<file path="src/rtl/onehot_req_arbiter.sv">
// Round-robin request arbiter feeding the 8-to-3 encoder: latches request edges,
// grants one source at a time on d/enable and holds it until ack or timeout.
module onehot_req_arbiter #(
  parameter int TIMEOUT = 15
) (
  input  logic       clk,
  input  logic       rst_n,
  input  logic [7:0] req,
  input  logic       ack,
  output logic [7:0] d,
  output logic       enable,
  output logic [7:0] pending,
  output logic       timeout,
  output logic       lost
);

  localparam logic [0:0] IDLE  = 1'b0;
  localparam logic [0:0] GRANT = 1'b1;

  localparam bit         TO_EN   = (TIMEOUT != 0);
  localparam logic [7:0] TO_LAST = (TIMEOUT == 0) ? 8'd0 : 8'(TIMEOUT - 1);

  logic [0:0] state;
  logic [7:0] req_q;
  logic [2:0] ptr;
  logic [2:0] gidx;
  logic [7:0] cnt;

  logic [7:0] req_edge;
  logic [7:0] clr_mask;
  logic [7:0] pending_nxt;
  logic       lost_set;
  logic       ack_done;
  logic       expire;
  logic       sel_found;
  logic [2:0] sel_idx;
  logic [2:0] cand;

  // Handshake: d/enable is a held grant. It stays constant while in GRANT and is
  // retired only by ack sampled high in GRANT (or by timeout); enable then drops
  // for at least one cycle before the next grant is issued.
  assign req_edge = req & ~req_q;
  assign ack_done = (state == GRANT) && ack;
  assign expire   = (state == GRANT) && !ack && TO_EN && (cnt == TO_LAST);
  assign clr_mask = ack_done ? (8'b1 << gidx) : 8'b0;

  // A new edge on the bit being acked wins over the clear and is not a loss.
  assign pending_nxt = (pending & ~clr_mask) | req_edge;
  assign lost_set    = |(req_edge & pending & ~clr_mask);

  // Search upward from ptr+1, wrapping, on the registered pending vector.
  always_comb begin
    sel_found = 1'b0;
    sel_idx   = 3'd0;
    cand      = 3'd0;
    for (int k = 1; k <= 8; k++) begin
      cand = ptr + 3'(k);
      if (!sel_found && pending[cand]) begin
        sel_found = 1'b1;
        sel_idx   = cand;
      end
    end
  end

  always_ff @(posedge clk or negedge rst_n) begin
    if (!rst_n) begin
      state   <= IDLE;
      req_q   <= 8'd0;
      ptr     <= 3'd7;
      gidx    <= 3'd0;
      cnt     <= 8'd0;
      d       <= 8'd0;
      enable  <= 1'b0;
      pending <= 8'd0;
      timeout <= 1'b0;
      lost    <= 1'b0;
    end else begin
      req_q   <= req;
      pending <= pending_nxt;
      timeout <= expire;
      if (lost_set) lost <= 1'b1;
      case (state)
        IDLE: begin
          if (sel_found) begin
            d      <= 8'b1 << sel_idx;
            enable <= 1'b1;
            gidx   <= sel_idx;
            cnt    <= 8'd0;
            state  <= GRANT;
          end
        end
        GRANT: begin
          if (ack_done || expire) begin
            ptr    <= gidx;
            d      <= 8'd0;
            enable <= 1'b0;
            state  <= IDLE;
          end else begin
            cnt <= cnt + 8'd1;
          end
        end
        default: state <= IDLE;
      endcase
    end
  end

endmodule

</file>
<file path="config.mk">
export PLATFORM = asap7
export DESIGN_NAME = onehot_req_arbiter
export DESIGN_NICKNAME = d
export VERILOG_FILES = /design/src/rtl/onehot_req_arbiter.sv
export SDC_FILE = /design/constraint.sdc
export NUM_CORES = 1
export LEC_CHECK = 0
export ABC_CLOCK_PERIOD_IN_PS = 1210
export BUFFER_PORTS_ARGS = -buffer_cell BUFx2_ASAP7_75t_R
export CORE_MARGIN = 0.5
export CORE_UTILIZATION = 36
export CORNER = TC
export CTS_CLUSTER_DIAMETER = 40
export DETAILED_ROUTE_END_ITERATION = 10
export SKIP_CTS_REPAIR_TIMING = 1
export SLEW_MARGIN = 20
export SYNTH_ARGS = -nofsm -noshare
export SYNTH_HDL_FRONTEND = slang
export SYNTH_SLANG_ARGS = --single-unit
</file>
<file path="constraint.sdc">
# times in ps, capacitances in fF
create_clock -name clk -period 1210 [get_ports clk]
set_clock_uncertainty 15 [all_clocks]
set_input_delay 121 -clock clk [delete_from_list [all_inputs] [get_ports clk]]
set_output_delay 121 -clock clk [all_outputs]
set_load 1 [all_outputs]
</file>
# Word-level counts from Yosys, hierarchy flattened
# Index checks and enable logic that the tools add are counted.
[op_classes]
muxes = 45
shifts = 2
eq_ne = 4
order_cmp = 8
bitwise_logic = 8
n_reduce_logical = 24
n_addsub = 8
[ops]
columns = ["cell", "count"]
rows = [
  ["8-bit two-way mux", 5],
  ["8-bit AND", 4],
  ["3-bit by 4-bit < comparator with 1-bit output (second input constant)", 8],
  ["8-bit case mux with 2 select lines", 2],
  ["1-bit binary-select mux with 3-bit select", 8],
  ["3-bit two-way mux", 8],
  ["1-bit two-way mux", 20],
  ["8-bit inverter", 2],
  ["1-bit by 3-bit left shift with 8-bit output (first input constant)", 2],
  ["3-bit adder (second input constant)", 4],
  ["1-bit logical AND", 10],
  ["8-bit by 1-bit adder with 8-bit output (second input constant)", 1],
  ["8-bit by 4-bit == test with 1-bit output (second input constant)", 1],
  ["1-bit logical NOT", 8],
  ["8-bit bitwise OR", 1],
  ["2-bit AND reduction", 4],
  ["8-bit OR reduction", 1],
  ["3-bit by 2-bit adder with 3-bit output (second input constant)", 2],
  ["2-bit inequality test (second input constant)", 2],
  ["1-bit case mux with 2 select lines", 2],
  ["3-bit by 1-bit adder with 3-bit output (second input constant)", 1],
  ["2-bit by 1-bit inequality test with 1-bit output (second input constant)", 1],
  ["1-bit logical OR", 1],
  ["1-bit inverter", 1],
]
[word_totals]
regBits = 42
out_inout_bits = 19
elab_cells = 109

# Logic depth before layout (Yosys ltp)
[logic_depth]
word_depth = 28
ltp_mapped = 11
ltp_nobuf = 9

# Worst setup path after synthesis
# Ideal clock, no wire load.
[synth_timing]
path_type = "register to register"
start = "register ptr[1]"
end = "register cnt[5]"
arrival_time_ps = 408.8
setup_slack_ps = 767.5
synth_period_minus_slack_ps = 442.5
setup_time_ps = 18.8
path_stages_with_launch = 11
cell_sequence = "DFFASRHQNx1 BUFx6f BUFx3 OA211x2 OR3x1 AO222x2 OR5x1 AND3x2 NAND3x1 XOR2x1 AND2x2"
[synth_between]
elab_chain_len = 27
word_cells_on_any_way = 47
cone_classes = "add/sub (7); eq/ne (1); mux (24); reduce/logical (15)"
[synth_rtl]
columns = ["item", "line_no", "rtl"]
rows = [
  ["start: declaration", "25", "logic [2:0] ptr;"],
  ["start signal: assignment", "94", "ptr <= gidx;"],
  ["3-bit by 1-bit adder with 3-bit output", "57", "cand = ptr + 3'(k);"],
  ["1-bit binary-select mux with 3-bit select", "58", "if (!sel_found && pending[cand]) begin"],
  ["1-bit two-way mux (not written as such)", "58", ""],
  ["1-bit two-way mux", "58", ""],
  ["1-bit logical NOT", "58", ""],
  ["1-bit logical AND", "58", ""],
  ["1-bit two-way mux", "58", ""],
  ["1-bit logical NOT", "58", ""],
  ["[... 11 more ...]", "-", ""],
  ["1-bit logical NOT", "58", ""],
  ["1-bit logical AND", "58", ""],
  ["1-bit two-way mux", "58", ""],
  ["1-bit logical NOT", "58", ""],
  ["1-bit logical AND", "58", ""],
  ["1-bit two-way mux *", "58", ""],
  ["2-bit inequality test (no line) *", "-", ""],
  ["2-bit AND reduction (no line) *", "-", ""],
  ["end signal: assignment", "99", "cnt <= cnt + 8'd1;"],
  ["end: declaration", "27", "logic [7:0] cnt;"],
]
# Every way passes the cells marked *; elsewhere a longest branch is shown, timed or not. The select of a mux whose other input is x is not followed.
# A chain may end at the register's enable or synchronous reset.

# Final worst setup path
# Ends and elaborated chain as after synthesis.

==> results.md <==
- Core Rows: 38
- DPL Wire Length: 598 microns
- Yosys top cell area share: 0.4007
- Worst setup EP type: flip-flop
- Max layer used: M5
- PortBufs: 29
- Worst Path Max Fanout: 13
- DIE AREA: 132.4 sq um
- RSZ-0062 raised after global routing: no
- Slew Limit Headroom: 0.4235
- Final Wtd Congestion: 0.5478
- FF-to-FF Start: ptr[1]
- Vias per Instance: 6.941
- Max Slew Vio Count: 0
- Most instantiated cells after synthesis: DFFASRHQNx1 (42), INVx1 (34), AND2x2 (19), OA21x2 (19), OR3x1 (16)
- Outcome: complete, no violations
- M4 wire len: 37 microns
- CP arrival: 574 ps
- GRT Total Usage: 0.07284
- Largest net degree at the start of global routing: 43
- Synth Area per Inst: 0.1429 sq um
- CTS tree: built
- Fraction of registers with async set/reset: 1.000
- Fin crit share: 0.4550
- Area share of xor/xnor cells in the synthesized design: 0.04147
- Minimum clock period: 550.5 ps
- Max IR drop VDD: 0.001628 V
- Count leader, synth: DFFASRHQNx1
- Vias in the first global route: 2650
- Grt ovf: 0
- Clock Path Buffers: 2
- Element type at the critical path start: flip-flop
- WHS: 43.97 ps
- Setup_tns: 0 ps
- First-pass GRT wire length: 1251 microns
- CTS Buf Count: 5
- Setup CP Type: reg -> reg
- Startpoint of the worst hold path: req_q[7]
- Drt total wl: 770 microns
- Compound-cell area share of the yosys netlist: 0.2672
- Final Cell Area: 46.09 sq um
- Clk sinks: 42
- Hold crit path type: reg -> reg
- M2 wire length: 308 microns
- Max_cap viols: 0
- Warnings, synthesis: 1
- Ys flop type: DFFASRHQNx1
- Vias: 2950
- Post-DP Area: 44.95 sq um
- WHS Path Cells: 1
- First-pass DRT Iterations: 3
- Critical Path RT: 1233 ps
- Vert. Die Dim: 11.51 microns
- Post-synth top area cell: DFFASRHQNx1
- N_diodes: 0
- Yosys reg bits: 42
- Area Growth Syn to Fin: 16.00%
- Total Nets Final: 359
- Reg2Reg Setup Slack: 659 ps
- Mapped Area: 39.73 sq um
- Share of cells above drive strength 1: 0.3352
- Area contributors post-synth: DFFASRHQNx1 (40%), OA21x2 (4.9%), OA211x2 (4.4%)
- Later-pin clock latency in the skew report: 54 ps
- Slew @ Worst Pin: 184.5 ps
- H-tree depth: 2
- Ports: 30
- Final ANT Viol Nets: 0
- DR DRC count: 0
- Post-synthesis simple-gate area fraction: 0.2264
- Leakage: 30.52 nW
- Adder-cell share of the synthesized area: 0
- Distinct cells, synth: 41
- Pwr/cell area: 4982 nW/um^2
- Reg2Reg Depth: 11
- Final Hold Violating Endpoints: 0
- Initial DRC count: 49
- Worst setup path startpoint: ptr[1]
- Max frequency: 1.816 GHz
- Register area share after synthesis: 0.4007
- Reg clk slew, reported paths: 37 ps
- Root cell of the clock tree: BUFx2
- Post-Syn Instances: 278
- Initial core utilization: 0.3716
- Largest family of logic cells by synthesized area: compound AO/OA/AOI/OAI gates
- Final setup violation count: 0
- Die Width: 11.51 microns
- Core area: 106.9 sq um
- Drt wl/cell: 1.812 microns
- M3 wire len: 403 microns
==> layout by cell type (no fill, tap or decap), drive strengths merged, types with 2 or more instances in the layout <==
cell	count
OA31	2
INV	37
AO33	3
XNOR2	8
TIEHI	42
NOR3	4
OR2	2
AO21	12
NOR2	11
AO32	9
OR4	5
NAND3	2
NAND2	13
AO221	4
AOI221	2
AND2	20
XOR2	2
AND4	2
OA21	19
AND3	12
DFFASRHQN	42
AND5	2
OR3	16
OR5	3
BUF	38
OA211	15
AOI21	13
AO22	5
==> final timing paths <==
| check | endpoint |
|---|---|
| worst max register to register | cnt[5] |
| max in group asynchronous | ptr[1] |
| worst min register to register | pending[7] |
| worst max-delay path | cnt[5] |
| min in group asynchronous | d[0] |
| worst min-delay path | pending[7] |
==> where the power goes <==
part	internal, mW	switching (mW)	total (mW)
logic	0.0698	0.0771	0.147
registers	0.0464	0.0115	0.0579
clock network	0.0115	0.0132	0.0247
==> per-layer routing <==
layer / GRT usage / vias up
M1: - / 1098
M2: 0.1724 / 1689
M3: 0.1514 / 135
M4: 0.01048 / 28
M5: 0.02072 / 0
M6: 0 / 0
M7: 0 / -
==> area by class of cell <==
| class | instances | area (sq um) |
|---|---|---|
| fill | 567 | 60.84 |
| multi-input combinational | 190 | 21.26 |
| sequential | 42 | 15.92 |
| timing repair buffer | 31 | 2.406 |
| tap | 76 | 2.216 |
| tie | 42 | 1.837 |
| inverter | 36 | 1.604 |
| clock buffer | 7 | 0.7727 |
| clock inverter | 1 | 0.07290 |
==> sequential cells by signal (all words and copies together) (netlist names) <==
signal / flops
cnt: 8
d: 8
enable: 1
gidx: 3
lost: 1
pending: 8
ptr: 3
req_q: 8
state: 1
timeout: 1
==> worst max-delay path: stages, from the launching register on <==
cell	delay [ps]
DFFASRHQNx1	106
BUFx6f	41
BUFx6f	25
NOR2x1	23
XNOR2x2	43
OA21x2	25
OR4x1	70
OR5x1	67
AND3x2	34
NAND3x1	30
XOR2x1	26
AND2x2	22
==> stage by stage <==
| stage | std cells | util | setup slack [ps] | total power, mW |
|---|---|---|---|---|
| floorplan | 319 | - | 767.5 | 0.1869 |
| global placement | 415 | 0.4204 | 650.9 | 0.2032 |
| detailed placement | 415 | 0.4204 | 646.3 | 0.2034 |
| CTS | 423 | 0.4283 | 637.6 | 0.2278 |
| global route | 425 | 0.4310 | 647.7 | 0.2392 |
| finish | 425 | 0.4310 | 659.5 | 0.2296 |
==> logic make-up after synthesis <==
group / Yosys count
other cells: 1
buf+inv: 45
xor+xnor: 10
flops: 42
compound gates: 88
simple gates: 92
No activity file was read; power rests on OpenSTA's default activity.
